[src/rtl/multicycle_controller_pkg.sv]
// multicycle_controller_pkg: FSM states, RV32I opcodes and ALU-op codes for the multicycle controller
// CTRL_JUMP_EN widens the legal opcode set with LUI/AUIPC/JAL/JALR.
package ctrl_pkg;
    typedef enum logic [2:0] {
        S_IF  = 3'd0,
        S_ID  = 3'd1,
        S_EX  = 3'd2,
        S_MEM = 3'd3,
        S_WB  = 3'd4
    } state_t;
    localparam logic [6:0] OP_R      = 7'b0110011;
    localparam logic [6:0] OP_I      = 7'b0010011;
    localparam logic [6:0] OP_LOAD   = 7'b0000011;
    localparam logic [6:0] OP_STORE  = 7'b0100011;
    localparam logic [6:0] OP_BRANCH = 7'b1100011;
    localparam logic [6:0] OP_LUI    = 7'b0110111;
    localparam logic [6:0] OP_AUIPC  = 7'b0010111;
    localparam logic [6:0] OP_JAL    = 7'b1101111;
    localparam logic [6:0] OP_JALR   = 7'b1100111;
    localparam logic [1:0] ALU_ADD   = 2'b00;
    localparam logic [1:0] ALU_BR    = 2'b01;
    localparam logic [1:0] ALU_FN    = 2'b10;
    localparam logic [1:0] ALU_PASS  = 2'b11;
    function automatic logic is_jump(input logic [6:0] op);
        return op == OP_JAL || op == OP_JALR;
    endfunction
    function automatic logic is_legal(input logic [6:0] op);
`ifdef CTRL_JUMP_EN
        return op inside {OP_R, OP_I, OP_LOAD, OP_STORE, OP_BRANCH, OP_LUI, OP_AUIPC, OP_JAL, OP_JALR};
`else
        return op inside {OP_R, OP_I, OP_LOAD, OP_STORE, OP_BRANCH};
`endif
    endfunction
endpackage

[src/rtl/multicycle_controller_if.sv]
// multicycle_controller_if: control/status bundle between the controller (master) and the datapath (slave)
interface multicycle_controller_if #(parameter int ADDR_HI_W = 22);
    logic [6:0]           opcode;
    logic [ADDR_HI_W-1:0] alu_result_high;
    logic                 zero;
    logic                 mem_ready;
    logic                 pc_write;
    logic                 pc_write_cond;
    logic                 ir_write;
    logic [1:0]           alu_op;
    logic                 alu_src;
    logic                 mem_read;
    logic                 mem_write;
    logic                 io_read;
    logic                 io_write;
    logic                 mem_or_io_to_reg;
    logic                 reg_write;
    logic                 illegal;
    logic                 bus_err;
    logic [2:0]           state;
    modport master (
        input  opcode, alu_result_high, zero, mem_ready,
        output pc_write, pc_write_cond, ir_write, alu_op, alu_src, mem_read, mem_write,
               io_read, io_write, mem_or_io_to_reg, reg_write, illegal, bus_err, state
    );
    modport slave (
        output opcode, alu_result_high, zero, mem_ready,
        input  pc_write, pc_write_cond, ir_write, alu_op, alu_src, mem_read, mem_write,
               io_read, io_write, mem_or_io_to_reg, reg_write, illegal, bus_err, state
    );
endinterface

[src/rtl/multicycle_controller_mem_waiter.sv]
// ctrl_mem_waiter: counts MEM cycles spent waiting on mem_ready and flags the timeout cycle
module ctrl_mem_waiter #(
    parameter int WAIT_MAX = 8
) (
    input  logic clk,
    input  logic rst,
    input  logic active,
    input  logic ready,
    output logic timeout
);
    localparam int CW = $clog2(WAIT_MAX) > 0 ? $clog2(WAIT_MAX) : 1;
    logic [CW-1:0] cnt;
    assign timeout = active && !ready && cnt == CW'(WAIT_MAX - 1);
    // Clears on any MEM exit: ready, timeout, or leaving the state.
    always_ff @(posedge clk or posedge rst)
        if (rst) cnt <= '0;
        else cnt <= (active && !ready && !timeout) ? cnt + CW'(1) : '0;
endmodule

[src/rtl/multicycle_controller.sv]
// multicycle_controller: RV32I IF/ID/EX/MEM/WB control FSM with MMIO decode and mem_ready timeout
// Define CTRL_JUMP_EN to accept LUI/AUIPC/JAL/JALR.
module multicycle_controller
    import ctrl_pkg::*;
#(
    parameter int                   ADDR_HI_W  = 22,
    parameter logic [ADDR_HI_W-1:0] IO_BASE_HI = 22'h3FFFFF,
    parameter int                   WAIT_MAX   = 8
) (
    input  logic                    clk,
    input  logic                    rst,
    multicycle_controller_if.master bus
);
    state_t     st, nx;
    logic [6:0] op_q;
    logic       io_q, ill_q, err_q, timeout;
    logic       is_ld, is_st, is_mem;
    assign is_ld  = op_q == OP_LOAD;
    assign is_st  = op_q == OP_STORE;
    assign is_mem = is_ld || is_st;
    ctrl_mem_waiter #(.WAIT_MAX(WAIT_MAX)) u_waiter (
        .clk     (clk),
        .rst     (rst),
        .active  (st == S_MEM && !io_q),
        .ready   (bus.mem_ready),
        .timeout (timeout)
    );
    always_ff @(posedge clk or posedge rst)
        if (rst) begin
            st    <= S_IF;
            op_q  <= 7'h00;
            io_q  <= 1'b0;
            ill_q <= 1'b0;
            err_q <= 1'b0;
        end else begin
            st    <= nx;
            ill_q <= st == S_ID && !is_legal(bus.opcode);
            err_q <= timeout;
            if (st == S_ID) op_q <= bus.opcode;
            if (st == S_EX && is_mem) io_q <= bus.alu_result_high == IO_BASE_HI;
        end
    always_comb begin
        nx = S_IF;
        case (st)
            S_IF:  nx = S_ID;
            S_ID:  nx = is_legal(bus.opcode) ? S_EX : S_IF;
            S_EX:  nx = is_mem ? S_MEM : (op_q == OP_BRANCH ? S_IF : S_WB);
            S_MEM: nx = (io_q || bus.mem_ready) ? (is_ld ? S_WB : S_IF) : (timeout ? S_IF : S_MEM);
            default: nx = S_IF;
        endcase
    end
    // Outputs decode the registered state; reset forces them low combinationally.
    always_comb begin
        bus.pc_write         = 1'b0;
        bus.pc_write_cond    = 1'b0;
        bus.ir_write         = 1'b0;
        bus.alu_op           = ALU_ADD;
        bus.alu_src          = 1'b0;
        bus.mem_read         = 1'b0;
        bus.mem_write        = 1'b0;
        bus.io_read          = 1'b0;
        bus.io_write         = 1'b0;
        bus.mem_or_io_to_reg = 1'b0;
        bus.reg_write        = 1'b0;
        bus.illegal          = ill_q;
        bus.bus_err          = err_q;
        bus.state            = st;
        if (!rst)
            case (st)
                S_IF: begin
                    bus.ir_write = 1'b1;
                    bus.pc_write = 1'b1;
                end
                S_EX: begin
                    bus.alu_op = is_mem ? ALU_ADD : op_q == OP_BRANCH ? ALU_BR :
                                 (op_q == OP_R || op_q == OP_I) ? ALU_FN : ALU_PASS;
                    bus.alu_src = op_q != OP_R && op_q != OP_BRANCH;
`ifdef CTRL_JUMP_EN
                    bus.pc_write_cond = op_q == OP_BRANCH ? bus.zero : is_jump(op_q);
`else
                    bus.pc_write_cond = op_q == OP_BRANCH && bus.zero;
`endif
                end
                S_MEM: begin
                    bus.mem_read  = !io_q && is_ld;
                    bus.mem_write = !io_q && is_st;
                    bus.io_read   = io_q && is_ld;
                    bus.io_write  = io_q && is_st;
                end
                S_WB: begin
                    bus.reg_write        = 1'b1;
                    bus.mem_or_io_to_reg = is_ld;
                end
                default: ;
            endcase
    end
endmodule

[src/flat_wrapper.sv]
// flat-port wrapper written by rule: the top's interface ports become plain ports
module multicycle_controller_flat import ctrl_pkg::*;
#(
    parameter int                   ADDR_HI_W  = 22,
    parameter logic [ADDR_HI_W-1:0] IO_BASE_HI = 22'h3FFFFF,
    parameter int                   WAIT_MAX   = 8
)
  (clk, rst, bus_opcode, bus_alu_result_high, bus_zero, bus_mem_ready, bus_pc_write, bus_pc_write_cond, bus_ir_write, bus_alu_op, bus_alu_src, bus_mem_read, bus_mem_write, bus_io_read, bus_io_write, bus_mem_or_io_to_reg, bus_reg_write, bus_illegal, bus_bus_err, bus_state);
  multicycle_controller_if #(.ADDR_HI_W(ADDR_HI_W)) bus_i ();
  input  logic clk;
  input  logic rst;
  input wire logic [$bits(bus_i.opcode)-1:0] bus_opcode;
  input wire logic [$bits(bus_i.alu_result_high)-1:0] bus_alu_result_high;
  input wire logic [$bits(bus_i.zero)-1:0] bus_zero;
  input wire logic [$bits(bus_i.mem_ready)-1:0] bus_mem_ready;
  output wire logic [$bits(bus_i.pc_write)-1:0] bus_pc_write;
  output wire logic [$bits(bus_i.pc_write_cond)-1:0] bus_pc_write_cond;
  output wire logic [$bits(bus_i.ir_write)-1:0] bus_ir_write;
  output wire logic [$bits(bus_i.alu_op)-1:0] bus_alu_op;
  output wire logic [$bits(bus_i.alu_src)-1:0] bus_alu_src;
  output wire logic [$bits(bus_i.mem_read)-1:0] bus_mem_read;
  output wire logic [$bits(bus_i.mem_write)-1:0] bus_mem_write;
  output wire logic [$bits(bus_i.io_read)-1:0] bus_io_read;
  output wire logic [$bits(bus_i.io_write)-1:0] bus_io_write;
  output wire logic [$bits(bus_i.mem_or_io_to_reg)-1:0] bus_mem_or_io_to_reg;
  output wire logic [$bits(bus_i.reg_write)-1:0] bus_reg_write;
  output wire logic [$bits(bus_i.illegal)-1:0] bus_illegal;
  output wire logic [$bits(bus_i.bus_err)-1:0] bus_bus_err;
  output wire logic [$bits(bus_i.state)-1:0] bus_state;
  assign bus_i.opcode = bus_opcode;
  assign bus_i.alu_result_high = bus_alu_result_high;
  assign bus_i.zero = bus_zero;
  assign bus_i.mem_ready = bus_mem_ready;
  assign bus_pc_write = bus_i.pc_write;
  assign bus_pc_write_cond = bus_i.pc_write_cond;
  assign bus_ir_write = bus_i.ir_write;
  assign bus_alu_op = bus_i.alu_op;
  assign bus_alu_src = bus_i.alu_src;
  assign bus_mem_read = bus_i.mem_read;
  assign bus_mem_write = bus_i.mem_write;
  assign bus_io_read = bus_i.io_read;
  assign bus_io_write = bus_i.io_write;
  assign bus_mem_or_io_to_reg = bus_i.mem_or_io_to_reg;
  assign bus_reg_write = bus_i.reg_write;
  assign bus_illegal = bus_i.illegal;
  assign bus_bus_err = bus_i.bus_err;
  assign bus_state = bus_i.state;
  multicycle_controller #(.ADDR_HI_W(ADDR_HI_W), .IO_BASE_HI(IO_BASE_HI), .WAIT_MAX(WAIT_MAX)) u_core (.clk(clk), .rst(rst), .bus(bus_i));
endmodule
[config.mk]
export PLATFORM = ihp-sg13g2
export DESIGN_NAME = multicycle_controller_flat
export DESIGN_NICKNAME = d
export VERILOG_FILES = /design/src/rtl/multicycle_controller_pkg.sv /design/src/rtl/multicycle_controller_if.sv /design/src/rtl/multicycle_controller_mem_waiter.sv /design/src/rtl/multicycle_controller.sv /design/src/flat_wrapper.sv
export SDC_FILE = /design/constraint.sdc
export NUM_CORES = 1
export LEC_CHECK = 0
export BUFFER_PORTS_ARGS = -buffer_cell sg13g2_buf_2
export CELL_PAD_IN_SITES_DETAIL_PLACEMENT = 1
export CELL_PAD_IN_SITES_GLOBAL_PLACEMENT = 2
export CORE_AREA = 20 20 91 108
export DETAILED_ROUTE_END_ITERATION = 10
export DIE_AREA = 0 0 111 128
export GPL_TIMING_DRIVEN = 1
export HOLD_SLACK_MARGIN = 0.02
export MAX_ROUTING_LAYER = Metal4
export PLACE_DENSITY = 0.77
export SETUP_SLACK_MARGIN = 0.5
export SLEW_MARGIN = 20
export SYNTH_ARGS = -nofsm -noshare
export SYNTH_HDL_FRONTEND = slang
export SYNTH_HIERARCHICAL = 1
export SYNTH_SLANG_ARGS = --single-unit
[constraint.sdc]
create_clock -name clk -period 1.46 [get_ports clk]
set_input_delay 0.146 -clock clk [delete_from_list [all_inputs] [get_ports clk]]
set_output_delay 0.146 -clock clk [all_outputs]
set_load 0.005 [all_outputs]
[ihp-sg13g2_excerpts/config.mk]
# From ihp-sg13g2/config.mk (excerpt)
# A value set with ?= is a default, which the design's own settings replace.
export DONT_USE_CELLS += \
sg13g2_lgcp_1 \
sg13g2_sighold \
sg13g2_slgcp_1 \
sg13g2_dfrbp_2
export CORE_MARGIN ?= 17.5
export PLACE_DENSITY ?= 0.65
export MIN_ROUTING_LAYER    ?= Metal2
export MAX_ROUTING_LAYER    ?= Metal5
[ihp-sg13g2_excerpts/tech.lef]
# From ihp-sg13g2/lef/sg13g2_tech.lef (excerpt)
LAYER Metal2
  TYPE ROUTING ;
  DIRECTION VERTICAL ;
  PITCH 0.48 ;
  WIDTH 0.20 ;
END Metal2
LAYER Metal3
  TYPE ROUTING ;
  DIRECTION HORIZONTAL ;
  PITCH 0.42 ;
  WIDTH 0.20 ;
END Metal3
LAYER Metal4
  TYPE ROUTING ;
  DIRECTION VERTICAL ;
  PITCH 0.48 ;
  WIDTH 0.20 ;
END Metal4
LAYER Metal5
  TYPE ROUTING ;
  DIRECTION HORIZONTAL ;
  PITCH 0.42 ;
  WIDTH 0.20 ;
END Metal5
# From ihp-sg13g2/lef/sg13g2_stdcell.lef (excerpt)
SITE CoreSite
  CLASS CORE ;
  SIZE 0.48 BY 3.78 ;
END CoreSite
[ihp-sg13g2_excerpts/setRC.tcl]
# From ihp-sg13g2/setRC.tcl (excerpt)
# Resistance in kohm and capacitance in pF, per um of wire. Final timing uses extracted values instead.
set_layer_rc -layer Metal2 -resistance 2.53519E-03 -capacitance 1.69121E-04
set_layer_rc -layer Metal3 -resistance 1.54329E-03 -capacitance 1.82832E-04
set_layer_rc -layer Metal4 -resistance 6.31424E-04 -capacitance 1.66454E-04
set_layer_rc -layer Metal5 -resistance 6.84051E-04 -capacitance 8.57431E-05
set_wire_rc -signal -resistance 2.07259E-03 -capacitance 1.73072E-04
set_wire_rc -clock -resistance 2.48603E-03 -capacitance 1.44812E-04
[ihp-sg13g2_excerpts/cells.lib]
/* Parts of the Liberty data used for synthesis and timing (excerpt, values as in the source).
   Cells: for some kinds of gate, the type with the most total area after synthesis (run 1). Some
   cells of the worst setup path after synthesis (run 1) are included. Some of that path's arcs have
   their delay table, in full. Everything else is left out. */
/* ihp-sg13g2/lib/sg13g2_stdcell_typ_1p20V_25C.lib */
library (sg13g2_stdcell_typ_1p20V_25C) {
  delay_model : table_lookup;
  capacitive_load_unit (1,pf);
  leakage_power_unit : "1pW";
  time_unit : "1ns";
  voltage_unit : "1V";
  input_threshold_pct_fall : 50;
  input_threshold_pct_rise : 50;
  nom_temperature : 25;
  nom_voltage : 1.2;
  output_threshold_pct_fall : 50;
  output_threshold_pct_rise : 50;
  slew_lower_threshold_pct_fall : 20;
  slew_lower_threshold_pct_rise : 20;
  slew_upper_threshold_pct_fall : 80;
  slew_upper_threshold_pct_rise : 80;
  operating_conditions (sg13g2_stdcell_typ_1p20V_25C) {
    process : 1;
    temperature : 25;
    voltage : 1.2;
  }
  lu_table_template (TIMING_DELAY_7x7ds1) {
    variable_1 : input_net_transition;
    variable_2 : total_output_net_capacitance;
  }
  cell (sg13g2_dfrbpq_1) {
    area : 48.9888;
    cell_leakage_power : 510.516;
    pin (Q) {
      direction : "output";
      function : "IQ";
      max_capacitance : 0.3;
      timing () {
        related_pin : "CLK";
        timing_sense : non_unate;
        timing_type : rising_edge;
        cell_rise (TIMING_DELAY_7x7ds1) {
          index_1 ("0.0186, 0.0966, 0.174, 0.3294, 0.6408, 1.263, 2.5074");
          index_2 ("0.001, 0.0234, 0.039, 0.0648, 0.108, 0.18, 0.3");
          values ( \
            "0.156312, 0.221556, 0.264872, 0.336742, 0.456284, 0.655461, 0.98727", \
            "0.193883, 0.259702, 0.303134, 0.374646, 0.494267, 0.693571, 1.02603", \
            "0.219552, 0.28525, 0.328671, 0.400172, 0.519756, 0.718981, 1.05283", \
            "0.258003, 0.323679, 0.367198, 0.438686, 0.558207, 0.75734, 1.0894", \
            "0.313349, 0.378983, 0.422406, 0.494019, 0.613563, 0.812697, 1.14462", \
            "0.389671, 0.455303, 0.498808, 0.570266, 0.689911, 0.889149, 1.22102", \
            "0.492522, 0.55849, 0.601935, 0.673454, 0.793027, 0.992345, 1.32417" \
          );
        }
      }
    }
    pin (CLK) {
      direction : "input";
      capacitance : 0.00276968;
    }
    pin (D) {
      direction : "input";
      capacitance : 0.00141962;
    }
    pin (RESET_B) {
      direction : "input";
      capacitance : 0.00508666;
    }
    ff (IQ,IQN) {
      clear : "RESET_B'";
      clocked_on : "CLK";
      next_state : "D";
    }
  }
  cell (sg13g2_mux2_1) {
    area : 18.144;
    cell_leakage_power : 246.339;
    pin (X) {
      direction : "output";
      function : "(!S*A0)+(S*A1)";
      max_capacitance : 0.3;
    }
    pin (A0) {
      direction : "input";
      capacitance : 0.00278055;
    }
    pin (A1) {
      direction : "input";
      capacitance : 0.00288461;
    }
    pin (S) {
      direction : "input";
      capacitance : 0.00505031;
    }
  }
  cell (sg13g2_nand2b_1) {
    area : 9.072;
    pin (Y) {
      direction : "output";
      function : "!(!A_N*B)";
      max_capacitance : 0.3;
      timing () {
        related_pin : "A_N";
        timing_sense : positive_unate;
        timing_type : combinational;
        cell_fall (TIMING_DELAY_7x7ds1) {
          index_1 ("0.0186, 0.0966, 0.174, 0.3294, 0.6408, 1.263, 2.5074");
          index_2 ("0.001, 0.0234, 0.039, 0.0648, 0.108, 0.18, 0.3");
          values ( \
            "0.0626503, 0.158686, 0.222765, 0.32854, 0.505194, 0.799829, 1.29049", \
            "0.0948581, 0.191487, 0.25572, 0.361616, 0.538731, 0.83314, 1.32399", \
            "0.11484, 0.211766, 0.276001, 0.381948, 0.558875, 0.853438, 1.34449", \
            "0.142651, 0.240671, 0.305152, 0.411212, 0.588038, 0.882696, 1.37386", \
            "0.179495, 0.280579, 0.34457, 0.450354, 0.627321, 0.922105, 1.41301", \
            "0.224471, 0.333789, 0.397423, 0.502937, 0.67897, 0.973889, 1.46451", \
            "0.27708, 0.403655, 0.467955, 0.573956, 0.750569, 1.04411, 1.53455" \
          );
        }
      }
    }
    pin (A_N) {
      direction : "input";
      capacitance : 0.00224218;
    }
    pin (B) {
      direction : "input";
      capacitance : 0.00302537;
    }
  }
  cell (sg13g2_nor4_1) {
    area : 10.8864;
    cell_leakage_power : 99.7618;
    pin (Y) {
      direction : "output";
      function : "!(A+B+C+D)";
      max_capacitance : 0.3;
      timing () {
        related_pin : "C";
        timing_sense : negative_unate;
        timing_type : combinational;
        cell_fall (TIMING_DELAY_7x7ds1) {
          index_1 ("0.0186, 0.0966, 0.174, 0.3294, 0.6408, 1.263, 2.5074");
          index_2 ("0.001, 0.0234, 0.039, 0.0648, 0.108, 0.18, 0.3");
          values ( \
            "0.0292068, 0.0805655, 0.115359, 0.17273, 0.268886, 0.428424, 0.694622", \
            "0.0591846, 0.127837, 0.164971, 0.223182, 0.3191, 0.478807, 0.744991", \
            "0.0762581, 0.164032, 0.206986, 0.269991, 0.36816, 0.527997, 0.794021", \
            "0.0988753, 0.218884, 0.273313, 0.348912, 0.458717, 0.624486, 0.89124", \
            "0.128001, 0.298578, 0.372956, 0.472194, 0.608739, 0.800557, 1.08461", \
            "0.161195, 0.408584, 0.514906, 0.65203, 0.836714, 1.08117, 1.4199", \
            "0.192162, 0.544527, 0.702036, 0.90352, 1.15986, 1.49871, 1.94061" \
          );
        }
      }
    }
    pin (A) {
      direction : "input";
      capacitance : 0.00298675;
    }
    pin (B) {
      direction : "input";
      capacitance : 0.003003;
    }
    pin (C) {
      direction : "input";
      capacitance : 0.00297233;
    }
    pin (D) {
      direction : "input";
      capacitance : 0.00283259;
    }
  }
}
Word level (Yosys, flattened, before mapping). Cells that the tools add are included.

Input port bits: 33. Word-level logic and storage cells: 77. Flip-flop bits (word level): 16.

Multiplexer cells: 31. Add/subtract/negate cells: 1. Equal/unequal tests: 18. Reduce and logical (&&, ||, !) cells: 21.

Operator list (count): 7-bit by 6-bit == test with 1-bit output (second input constant) (4); 22-bit == test (second input constant) (1); 1-bit two-way mux (19); 3-bit two-way mux (5); 7-bit by 2-bit == test with 1-bit output (second input constant) (2); 7-bit by 5-bit == test with 1-bit output (second input constant) (2); 7-bit == test (second input constant) (2); 1-bit logical AND (12); 2-bit two-way mux (6); 3-bit one-hot mux with 4 select lines (1); 7-bit by 6-bit inequality test with 1-bit output (second input constant) (1); 7-bit inequality test (second input constant) (1); 3-bit by 2-bit == test with 1-bit output (second input constant) (2); 3-bit == test (second input constant) (2); 5-bit nonzero test (1); 1-bit zero test (4); 3-bit by 1-bit adder with 3-bit output (second input constant) (1); 3-bit by 1-bit == test with 1-bit output (second input constant) (1); 3-bit zero test (1); 1-bit logical OR (3).

Logic depth before layout (Yosys ltp). Gate-level depths: netlist (run 1).

Depth after elaboration: 7. Mapped depth: 8.

Cells and area by module. The synthesis (run 1) kept the hierarchy.

By module, submodules not included: multicycle_controller (area an instance 1388.0 um2, times used 1, cells each 84); ctrl_mem_waiter (area an instance 252.2 um2, times used 1, cells each 13).

Worst setup path after synthesis (run 1). Ideal clock, no wire load.

Path kind: reg2reg. Start: register u_core.st[0] (netlist: u_core/bus.state[0]). End: register u_core.st[1] (netlist: u_core/bus.state[1]). Data arrival time: 0.926 ns. Setup time: 0.123 ns. Data required time: 1.337 ns. Setup slack: 0.411 ns. Cell stages (with the launch flop): 9. Path buffers: 0. Cells stage by stage: dfrbpq_1 nand2_1 nand2b_1 nor2_1 nand2b_2 nor3_2 nor4_1 a21oi_1 a21oi_1.

Word-level cells in the longest chain between the ends: 7.

Ends and longest elaborated chain: from (decl) (line multicycle_controller.sv:14) `state_t st, nx;`; from (signal assigned) (line multicycle_controller.sv:36) `st <= nx;`; 3-bit by 2-bit == test with 1-bit output (line multicycle_controller.sv:24) `.active (st == S_MEM && !io_q),`; 1-bit logical AND (line multicycle_controller.sv:24); 1-bit logical AND (2 in a row) (line multicycle_controller_mem_waiter.sv:13) `assign timeout = active && !ready && cnt == CW'(WAIT_MAX - 1);`; named net u_core.timeout (line multicycle_controller.sv:16) `logic io_q, ill_q, err_q, timeout;`; 2-bit two-way mux (line multicycle_controller.sv:48) `S_MEM: nx = (io_q || bus.mem_ready) ? (is_ld ? S_WB : S_IF) : (timeout ? S_IF : S_MEM);`; 3-bit two-way mux (line multicycle_controller.sv:48); 3-bit one-hot mux with 4 select lines (line multicycle_controller.sv:44) `case (st)`; named net u_core.nx[1] (line multicycle_controller.sv:14).

The timed path passes the listed nets, and every way through them passes these cells. A chain may end at the register's enable or synchronous reset.

Final worst setup path (run 1).
Start: register u_core.op_q[3]. End: output bus_io_write.

Word-level cells in the longest chain between the ends: 4.

Ends and longest elaborated chain: from (decl) (line multicycle_controller.sv:15) `logic [6:0] op_q;`; from (signal assigned) (line multicycle_controller.sv:39) `if (st == S_ID) op_q <= bus.opcode;`; 7-bit by 6-bit == test with 1-bit output (line multicycle_controller.sv:19) `assign is_st = op_q == OP_STORE;`; 1-bit logical AND (line multicycle_controller.sv:88) `bus.io_write = io_q && is_st;`; 1-bit two-way mux (line multicycle_controller.sv:69) `case (st)`; 1-bit two-way mux (line multicycle_controller.sv:68) `if (!rst)`; to (decl) (line flat_wrapper.sv:24) `output wire logic [$bits(bus_i.io_write)-1:0] bus_io_write;`.

Every way passes these cells.

Use of the excerpt's cells after synthesis (run 1).
Instances and area: dfrbpq_1 (count 16, area 783.8 um2); mux2_1 (count 6, area 108.9 um2); nor4_1 (count 7, area 76.2 um2); nand2b_1 (count 1, area 9.1 um2); types not in the excerpt (26) (count 67, area 662.3 um2); all cells (count 97, area 1640.2 um2).

Slew, load and delay along the worst setup path after synthesis (run 1). Ideal clock, no wire load.

Path kind: reg2reg. Clock arrival at the launching flip-flop: 0.0000 ns.

Arc by arc: dfrbpq_1 (arc CLK -> Q, transitions rise -> rise, input transition 0.0000 ns, fanout 8, output load 0.0260 pF, cell delay 0.2196 ns, output arrival 0.2196 ns); nand2_1 (arc B -> Y, transitions rise -> fall, input transition 0.1134 ns, fanout 3, output load 0.0072 pF, cell delay 0.0931 ns, output arrival 0.3127 ns); nand2b_1 (arc A_N -> Y, transitions fall -> fall, input transition 0.0656 ns, fanout 4, output load 0.0166 pF, cell delay 0.1493 ns, output arrival 0.4620 ns); nor2_1 (arc B -> Y, transitions fall -> rise, input transition 0.1096 ns, fanout 1, output load 0.0057 pF, cell delay 0.0916 ns, output arrival 0.5536 ns); nand2b_2 (arc B -> Y, transitions rise -> fall, input transition 0.0809 ns, fanout 4, output load 0.0147 pF, cell delay 0.0796 ns, output arrival 0.6332 ns); nor3_2 (arc B -> Y, transitions fall -> rise, input transition 0.0656 ns, fanout 3, output load 0.0069 pF, cell delay 0.1062 ns, output arrival 0.7395 ns); nor4_1 (arc C -> Y, transitions rise -> fall, input transition 0.0838 ns, fanout 1, output load 0.0028 pF, cell delay 0.0596 ns, output arrival 0.7990 ns); a21oi_1 (arc B1 -> Y, transitions fall -> rise, input transition 0.0474 ns, fanout 1, output load 0.0031 pF, cell delay 0.0671 ns, output arrival 0.8661 ns); a21oi_1 (arc A2 -> Y, transitions rise -> fall, input transition 0.0574 ns, fanout 1, output load 0.0014 pF, cell delay 0.0600 ns, output arrival 0.9261 ns).

Data arrival time: 0.9261 ns. Data required time: 1.3371 ns. Setup slack: 0.4110 ns.

==> out/summary.txt, run 1 <==
number of cell rows - 22
Routed wire per std cell - 28.0 um
Worst Skew - 0.00553 ns
DRC - 0
mapped cell area - 1640 sq um
I/O Buffers - 49
die width - 111 um
syn avg cell area - 16.9 sq um
routed wl Metal3 - 1640 um
final setup violation count - 0
Initial Utilization - 28.0%
area occupied by multi-input gates - 920 sq um
CP delay by family, top - simple AND/OR/NAND/NOR gates
setup tns final - 0 ns
first-pass GRT wire length - 7260 um
crit-path cells - or2_2 > or4_2 > nor3_2 > and3_1 > buf_2
sequential cell area - 789 sq um
status - finished, final reports clean
most frequent cell after synthesis - dfrbpq_1
post-place setup slack - 0.379 ns
nets - 215
worst-path fanout max - 3
HPWL after detailed placement - 3820 um
crit path buf inv count - 1
slowest stage delay, CP - 0.26 ns
top cell type's share of synthesized area - 47.8%
synthesized flop and latch total - 16
post-route cell area - 2620 sq um
Worst setup EP type - output pin
Yosys cell types - 30
worst hold path startpoint - bus_opcode[0]
Tapcells - 0
Crit Path Class - reg2out
hold_ws - 0.152 ns
peak supply drop - 7.38 mV
RR Startpoint - u_core/op_q[3]$_DFFE_PP0P_
TritonCTS clock tree - done
area delta synth->final - 59.7%
H-tree depth - 2
die height - 128 um
RSZ-0062 raised after global routing - true
Final Non-Filler Cells - 183
DR vias/cell - 5.35
final core occ - 44.7%
number of antenna-violating nets in the routed design - 0
worst path arrival time - 1.10 ns
Final Critical Period - 1.25 ns
RR Endpoint - u_core/io_q$_DFFE_PP0P_
Yosys top cell by area - dfrbpq_1
routed wire length - 5120 um
Slew Viols, Final - 0
Worst EP required - 1.31 ns
R2R depth - 8
GRT overflow - 0
placed inst area - 2100 sq um
CTS buffer count - 5
largest buffer count on any clock path - 2
clock slew at reported path FFs - 0.04 ns
max-fanout violation count - 0
GPL Wtd Cong - 0.624
slowest CP cell - or4_2
drt pass-1 iters - 4
largest net degree at the start of global routing - 9
Vias - 979
CP Launch Type - flop
worst skew pair latency - 0.19 ns
Top FF cell, synth - dfrbpq_1
placed insts - 147
internal power - 1.26 mW
Antenna Cells - 0
filler instances - 423
period utilization - 85.4%
Metal2 wire length - 3300 um
sw frac - 24.7%
Logic pwr share - 33.0%
final hold violation count - 0
worst setup path start - u_core/op_q[3]$_DFFE_PP0P_
worst hold stages - 2
Hold Path End - u_core/op_q[0]$_DFFE_PP0P_
Power, Total - 1.67 mW
class of the worst hold path - in2reg
Core ar. - 5870 sq um
largest cells by area after synthesis - dfrbpq_1, mux2_1, nor4_1
fin worst setup slack - 0.214 ns
max-cap violation count - 0
Commonest cells post-synth - dfrbpq_1, nand2_1, inv_1, nor4_1
Least-Margin Pin Slew - 0.237 ns
Slew Limit Headroom - 90.5%
vias in the first global route - 1031
Metal4 wire len - 174 um
P_leak - 200 nW
NetSw - 0.412 mW
initial drt markers - 33
num ports - 50
DIE AREA - 14200 sq um
clock share of power - 15.8%
fraction of layout cells with a size suffix above 1 - 51.9%
initial antenna violation count - 0
R2R setup slack - 0.33 ns
sequential share of power - 51.2%
sequential share of the synthesized area - 47.8%
CTS sink count - 16
Post-Syn Nets - 130
CTS root buf - buf_4
Total GRT Usage - 6.99%
PD cells - 637 nW/um^2
fmax - 0.802 GHz
Cells after Synth - 97
Synth Warn # - 5
[sequential cells by signal, indices dropped and copies added (netlist names)]
name	count
u_core/bus.state	3
u_core/u_waiter/cnt	3
u_core/bus.illegal	1
u_core/bus.bus_err	1
u_core/io_q	1
u_core/op_q	7
[worst reg2reg max path: stages (launching register included)]
cell and delay (ns):
dfrbpq_1 0.18, or2_2 0.14, buf_1 0.08, buf_8 0.08
nor4_2 0.15, buf_1 0.13, buf_2 0.09, nand2_2 0.05
mux2_1 0.13
[cell families after synthesis]
group | share of synthesized area [%]
xor gates and xnor gates | 2.65
and+or+nand+nor | 32.9
buffers and inverters | 3.65
AOI/OAI and AO/OA | 5.20
muxes | 7.85
DFF | 47.8
[repair_timing]
action / in CTS / in global routing
setup buffers: 16 / 12
endpoints found under the setup margin: 13 / 23
resized for setup: 16 / 17
hold buffers: 0 / 0
pin swaps: 14 / 14
[worst max-delay path by stage]
stage / slack (ns) / end / depth (start not counted)
floorplan: 0.50 / u_core/bus.state[1]$_DFF_PP0_ / 8
global placement: 0.39 / bus_mem_write / 5
detailed placement: 0.38 / bus_mem_write / 5
CTS: 0.23 / bus_io_write / 5
global route: 0.15 / bus_alu_src / 8
finish: 0.21 / bus_io_write / 5
[power groups by stage]
stage | Clock (mW) | Sequential, mW | Combinational [mW]
6_report | 0.263 | 0.854 | 0.551
5_1_grt | 0.288 | 0.870 | 0.594
4_1_cts | 0.268 | 0.851 | 0.397
3_5_place_dp | 0 | 0.862 | 0.313
3_3_place_gp | 0 | 0.855 | 0.302
2_1_floorplan | 0 | 0.835 | 0.206
[cell usage in the layout, fill, tap and decap left out, drive strengths merged, types with 3 or more instances in the layout]
cell    synthesis  final
nor2            6      6
nand4           5      5
and3            3      3
o21ai           3      3
and2            3      3
nor2b           4      4
dfrbpq         16     16
nor3            4      4
mux2            7      7
nor4            8      8
nand2           9      9
buf             2     88
a21oi           5      5
inv             8      8
[layout make-up]
class,instances,area share (%)
inverters,8,1.80
clock buffers,8,3.60
multi-input cells,71,35.1
flip-flops and latches,16,30.1
repair buffers,80,29.4
[per-layer routing]
layer / vias to the layer above / part of all wire (%) / global-route usage (%)
Metal5: - / 0 / -
Metal4: 0 / 3.4 / 0
Metal3: 25 / 32 / 5.80
Metal1: 528 / - / -
Metal2: 426 / 64 / 15.6
(Power assumes the default switching activity.)
==> run 2: changes to the inputs <==
--- a/config.mk
+++ b/config.mk
@@ -8,13 +8,13 @@
 export BUFFER_PORTS_ARGS = -buffer_cell sg13g2_buf_2
 export CELL_PAD_IN_SITES_DETAIL_PLACEMENT = 1
 export CELL_PAD_IN_SITES_GLOBAL_PLACEMENT = 2
-export CORE_AREA = 20 20 91 108
+export CORE_AREA = 20 20 89 105
 export DETAILED_ROUTE_END_ITERATION = 10
-export DIE_AREA = 0 0 111 128
+export DIE_AREA = 0 0 109 125
 export GPL_TIMING_DRIVEN = 1
 export HOLD_SLACK_MARGIN = 0.02
 export MAX_ROUTING_LAYER = Metal4
-export PLACE_DENSITY = 0.77
+export PLACE_DENSITY = 0.82
 export SETUP_SLACK_MARGIN = 0.5
 export SLEW_MARGIN = 20
 export SYNTH_ARGS = -nofsm -noshare
==> constraint.sdc (replaced) <==
create_clock -name clk -period 1.45 [get_ports clk]
set_input_delay 0.145 -clock clk [delete_from_list [all_inputs] [get_ports clk]]
set_output_delay 0.145 -clock clk [all_outputs]
set_load 0.005 [all_outputs]
==> run 2 against run 1 <==
Non-clock buffer count is 3 lower. Sequential power about the same. Clock skew is 0.0012 ns higher. Clock power shrank 2%. Utilization up 1.8 points. Die area decreased by 4.1%. Final area decreased by 3.3%. Sequential cell count is the same. Register-to-register slack got worse by 0.03 ns. Routed wire length shrank 4.0%. Critical endpoint is now bus_io_read. Largest power group unchanged.
==> out/summary.txt, run 2 (synthesis results as in run 1) <==
Logic pwr share - 31.1% (was 33.0%)
worst skew pair latency - 0.19 ns (about the same)
I/O Buffers - 49 (unchanged)
Core ar. - 5450 sq um (was 5870 sq um)
vias in the first global route - 1013 (was 1031)
number of antenna-violating nets in the routed design - 0 (unchanged)
Biggest register - u_core/op_q (unchanged)
routed wire length - 4910 um (was 5120 um)
PD cells - 636 nW/um^2 (was 637 nW/um^2)
drt pass-1 iters - 4 (unchanged)
fraction of layout cells with a size suffix above 1 - 51.1% (was 51.9%)
HPWL after detailed placement - 3780 um (was 3820 um)
max-cap violation count - 0 (unchanged)
clock slew at reported path FFs - 0.03 ns (was 0.04 ns)
setup tns final - 0 ns (unchanged)
sequential share of power - 53.0% (was 51.2%)
CTS root buf - buf_4 (unchanged)
clock share of power - 15.9% (was 15.8%)
Worst Skew - 0.00675 ns (was 0.00553 ns)
num ports - 50 (unchanged)
CP Launch Type - flop (unchanged)
RSZ-0062 raised after global routing - true (unchanged)
largest net degree at the start of global routing - 9 (unchanged)
final core occ - 46.5% (was 44.7%)
worst hold stages - 3 (was 2)
first-pass GRT wire length - 7140 um (was 7260 um)
final setup violation count - 0 (unchanged)
fmax - 0.808 GHz
H-tree depth - 2 (unchanged)
hold buffers post-CTS - 0 (unchanged)
period utilization - 85.4%
post-place setup slack - 0.352 ns (was 0.379 ns)
R2R depth - 9 (was 8)
nets - 212 (was 215)
DRC - 0 (unchanged)
sw frac - 24.1% (was 24.7%)
Slew Limit Headroom - 91.3% (was 90.5%)
CTS buffer count - 5 (unchanged)
peak supply drop - 4.84 mV (was 7.38 mV)
max-fanout violation count - 0 (unchanged)
CTS sink count - 16 (unchanged)
die width - 109 um (was 111 um)
initial drt markers - 44 (was 33)
Vias - 977 (was 979)
Total GRT Usage - 6.90% (was 6.99%)
post-route cell area - 2530 sq um (was 2620 sq um)
Slew Viols, Final - 0 (unchanged)
die height - 125 um (was 128 um)
worst path arrival time - 1.09 ns (was 1.10 ns)
Final Critical Period - 1.24 ns
final hold violation count - 0 (unchanged)
GRT overflow - 0 (unchanged)
internal power - 1.22 mW (was 1.26 mW)
P_leak - 178 nW (was 200 nW)
Crit Path Class - reg2out (unchanged)
largest buffer count on any clock path - 2 (unchanged)
Worst setup EP type - output pin (unchanged)
DR vias/cell - 5.43 (was 5.35)
NetSw - 0.389 mW (was 0.412 mW)
number of cell rows - 21 (was 22)
Tapcells - 0 (unchanged)
Initial Utilization - 30.1% (was 28.0%)
most common cell after layout, fill and taps aside - buf_2 (unchanged)
class of the worst hold path - in2reg (unchanged)
Least-Margin Pin Slew - 0.218 ns (was 0.237 ns)
status - finished, final reports clean (unchanged)
Worst EP required - 1.31 ns (about the same)
GPL Wtd Cong - 0.639 (was 0.624)
Routed wire per std cell - 27.3 um (was 28.0 um)
commonest cells after routing, fill and taps aside - buf_2, buf_1, dfrbpq_1 (unchanged)
fin worst setup slack - 0.212 ns (was 0.214 ns)
worst-path fanout max - 6 (was 3)
DIE AREA - 13600 sq um (was 14200 sq um)
initial antenna violation count - 0 (unchanged)
Power, Total - 1.61 mW (was 1.67 mW)
placed inst area - 2100 sq um (about the same)
Antenna Cells - 0 (unchanged)
TritonCTS clock tree - done (unchanged)
area delta synth->final - 54.4% (was 59.7%)
number of flip-flops in the largest register - 7 (unchanged)
[run 2: routing by layer]
metal / up-vias / track usage, % / wire [um]
Metal3: 10 / 6.64 / 1730
Metal4: 0 / 0 / 26
Metal1: 526 / - / -
Metal5: - / - / 0
Metal2: 441 / 14.2 / 3160
[run 2: power by group through the flow]
stage	registers [mW]	clock network, mW	logic [mW]
final	0.853	0.257	0.500
after global routing	0.867	0.278	0.544
after CTS	0.853	0.263	0.410
after detailed placement	0.869	0	0.316
after global placement	0.860	0	0.306
after floorplan	0.841	0	0.208
[run 2: worst paths after layout]
check | start | to | slack, ns
min reg2reg | u_core/bus.state[2]$_DFF_PP0_ | u_core/bus.state[0]$_DFF_PP0_ | 0.28
max | u_core/op_q[4]$_DFFE_PP0P_ | bus_io_read | 0.21
min in group asynchronous | rst | u_core/u_waiter/cnt[2]$_DFF_PP0_ | 0.27
min | bus_opcode[5] | u_core/op_q[5]$_DFFE_PP0P_ | 0.16
max reg2reg | u_core/op_q[3]$_DFFE_PP0P_ | u_core/io_q$_DFFE_PP0P_ | 0.30
max in group asynchronous | rst | u_core/op_q[0]$_DFFE_PP0P_ | 0.77
[run 2: timing repair]
item                       in CTS  in global routing
setup endpoints to repair      20                 25
setup buffers                  18                  8
resized for setup              16                 11
pin swaps                      15                 14
[run 2: critical path: stages (launching register included)]
cell and delay [ns]:
dfrbpq_1 0.25, or4_2 0.29, buf_2 0.09, nor3_2 0.08, and3_1 0.13, buf_2 0.08
[run 2: area by class of cell]
class	count	area, sq um
clock buffer	8	94.3
fill	398	2920
inverter	8	47.2
multi-input combinational	71	889
sequential	16	789
timing repair buffer	77	713
[run 2: stage by stage]
stage,hold WS [ns],instances
finish,0.157,180
global route,0.149,180
CTS,0.148,172
detailed placement,0.288,146
global placement,0.276,146
floorplan,0.266,97
==> run 3: changes to the inputs <==
--- a/config.mk
+++ b/config.mk
@@ -15,6 +15,7 @@
 export HOLD_SLACK_MARGIN = 0.02
 export MAX_ROUTING_LAYER = Metal4
 export PLACE_DENSITY = 0.82
+export RECOVER_POWER = 100
 export SETUP_SLACK_MARGIN = 0.5
 export SLEW_MARGIN = 20
 export SYNTH_ARGS = -nofsm -noshare
==> run 3 against run 2 <==
Maximum frequency down 3.1%. Routed wire length down 0.45%. First-iteration DRC count down 14%. Largest power group unchanged. Sequential power about the same. Global-route usage unchanged. Critical path depth unchanged.
==> out/summary.txt, run 3 (synthesis results as in run 1) <==
status - finished, final reports clean (unchanged)
Crit Path Class - reg2out (unchanged)
I/O Buffers - 49 (unchanged)
fraction of layout cells with a size suffix above 1 - 36.7% (was 51.1%)
Least-Margin Pin Slew - 0.243 ns (was 0.218 ns)
CP Capture Point - bus_io_write (was bus_io_read)
RR Endpoint - u_core/bus.state[1]$_DFF_PP0_ (was u_core/io_q$_DFFE_PP0P_)
final core occ - 44.5% (was 46.5%)
Routed wire per std cell - 27.2 um (was 27.3 um)
crit-path cells - or4_2 > buf_2 > nor3_1 > and3_1 > buf_1 (was or4_2 > buf_2 > nor3_2 > and3_1 > buf_2)
worst skew pair latency - 0.19 ns (about the same)
internal power - 1.17 mW (was 1.22 mW)
number of cell rows - 21 (unchanged)
Final Critical Period - 1.28 ns (was 1.24 ns)
CTS sink count - 16 (unchanged)
fin worst setup slack - 0.173 ns (was 0.212 ns)
RSZ-0062 raised after global routing - true (unchanged)
Tapcells - 0 (unchanged)
HPWL after detailed placement - 3780 um (unchanged)
Final Non-Filler Cells - 180 (unchanged)
Worst setup EP type - output pin (unchanged)
drt pass-1 iters - 4 (unchanged)
most common cell after layout, fill and taps aside - buf_2 (unchanged)
clock share of power - 16.5% (was 15.9%)
GPL Wtd Cong - 0.639 (unchanged)
largest net degree at the start of global routing - 9 (unchanged)
period utilization - 88.1% (was 85.4%)
Antenna Cells - 0 (unchanged)
NetSw - 0.374 mW (was 0.389 mW)
Logic pwr share - 28.5% (was 31.1%)
worst-path fanout max - 6 (unchanged)
max-cap violation count - 0 (unchanged)
slowest stage delay, CP - 0.28 ns (was 0.29 ns)
die height - 125 um (unchanged)
H-tree depth - 2 (unchanged)
class of the worst hold path - in2reg (unchanged)
Slew Viols, Final - 0 (unchanged)
final hold violation count - 0 (unchanged)
num ports - 50 (unchanged)
CTS buffer count - 5 (unchanged)
Slew Limit Headroom - 90.3% (was 91.3%)
setup tns final - 0 ns (unchanged)
fmax - 0.783 GHz (was 0.808 GHz)
first-pass GRT wire length - 7140 um (unchanged)
Worst Skew - 0.00603 ns (was 0.00675 ns)
RR Startpoint - u_core/bus.state[1]$_DFF_PP0_ (was u_core/op_q[3]$_DFFE_PP0P_)
final setup violation count - 0 (unchanged)
PD cells - 639 nW/um^2 (was 636 nW/um^2)
worst path arrival time - 1.13 ns (was 1.09 ns)
largest buffer count on any clock path - 2 (unchanged)
R2R depth - 9 (unchanged)
nets - 212 (unchanged)
commonest cells after routing, fill and taps aside - buf_2, buf_1, dfrbpq_1 (unchanged)
placed insts - 146 (unchanged)
DIE AREA - 13600 sq um (unchanged)
worst setup path start - u_core/op_q[4]$_DFFE_PP0P_ (unchanged)
R2R setup slack - 0.24 ns (was 0.30 ns)
post-place setup slack - 0.352 ns (unchanged)
die width - 109 um (unchanged)
TritonCTS clock tree - done (unchanged)
vias in the first global route - 1013 (unchanged)
routed wire length - 4890 um (was 4910 um)
Vias - 976 (was 977)
sw frac - 24.2% (was 24.1%)
Worst EP required - 1.31 ns (about the same)
max-fanout violation count - 0 (unchanged)
Biggest register - u_core/op_q (unchanged)
DRC - 0 (unchanged)
GRT overflow - 0 (unchanged)
P_leak - 182 nW (was 178 nW)
filler instances - 411 (was 398)
clock slew at reported path FFs - 0.03 ns (about the same)
Power, Total - 1.55 mW (was 1.61 mW)
slowest CP cell - or4_2 (unchanged)
sequential share of power - 55.0% (was 53.0%)
Total GRT Usage - 6.90% (unchanged)
initial antenna violation count - 0 (unchanged)
CP Launch Type - flop (unchanged)
area delta synth->final - 47.7% (was 54.4%)
DR vias/cell - 5.42 (was 5.43)
number of antenna-violating nets in the routed design - 0 (unchanged)
peak supply drop - 5.35 mV (was 4.84 mV)
number of flip-flops in the largest register - 7 (unchanged)
initial drt markers - 38 (was 44)
CTS root buf - buf_4 (unchanged)
Initial Utilization - 30.1% (unchanged)
Core ar. - 5450 sq um (unchanged)
run 3: changes by cell type in the layout (fill, tap and decap cells not counted), moves of 2 or more:
cell    before  now
buf_2       54   40
nor3_1       1    4
buf_1       22   38
nor2_1       4    6
nor2_2       2    0
nor4_1       3    5
nor3_2       3    0
nor4_2       5    3
run 3: through the flow:
step | cell area, sq um | hold slack (ns)
2_1_floorplan | 1650 | 0.266
3_3_place_gp | 2100 | 0.276
3_5_place_dp | 2100 | 0.288
4_1_cts | 2410 | 0.148
5_1_grt | 2420 | 0.149
6_report | 2420 | 0.158
run 3: final cells by class:
| cell class | instances | area, sq um | area share, % |
|---|---|---|---|
| sequential | 16 | 787 | 32.5 |
| multi-input combinational | 71 | 829 | 34.2 |
| timing repair buffer | 77 | 664 | 27.4 |
| clock buffer | 8 | 94.3 | 3.90 |
| inverter | 8 | 47.2 | 1.95 |
run 3: what timing repair did:
item | CTS | global route
setup buffers | 18 | 8
resized for setup | 16 | 11
hold buffers | 0 | 0
hold endpoints to repair | 0 | 0
pin swaps | 15 | 14
endpoints found under the setup margin | 20 | 25
run 3: power by group through the flow:
stage / Combinational, mW / Clock [mW] / Sequential (mW)
2_1_floorplan: 0.208 / 0 / 0.841
3_3_place_gp: 0.306 / 0 / 0.860
3_5_place_dp: 0.316 / 0 / 0.869
4_1_cts: 0.410 / 0.263 / 0.853
5_1_grt: 0.485 / 0.278 / 0.864
6_report: 0.441 / 0.256 / 0.851
run 3: worst max-delay path: cells and delay by family (launching register included):
kind / cells / cell delay, ns
buffers and inverters: 2 / 0.17
AND/OR/NAND/NOR: 3 / 0.54
flip-flops: 1 / 0.25
run 3: worst min path at each step:
stage,from,endpoint,slack [ns],depth (start not counted)
finish,bus_opcode[5],u_core/op_q[5]$_DFFE_PP0P_,0.16,3
global route,bus_opcode[1],u_core/op_q[1]$_DFFE_PP0P_,0.15,2
CTS,bus_opcode[5],u_core/op_q[5]$_DFFE_PP0P_,0.15,3
detailed placement,u_core/u_waiter/cnt[2]$_DFF_PP0_,u_core/bus.bus_err$_DFF_PP0_,0.29,2
global placement,u_core/bus.state[2]$_DFF_PP0_,u_core/bus.state[1]$_DFF_PP0_,0.28,1
floorplan,u_core/u_waiter/cnt[0]$_DFF_PP0_,u_core/u_waiter/cnt[0]$_DFF_PP0_,0.27,1
run 3: metal layers:
metal	routed length (um)	part of all wire (%)	GRT usage, %	up-vias
Metal4	95	1.9	0	0
Metal5	0	0	-	-
Metal2	3050	62	14.2	435
Metal1	-	-	-	527
Metal3	1740	36	6.64	14
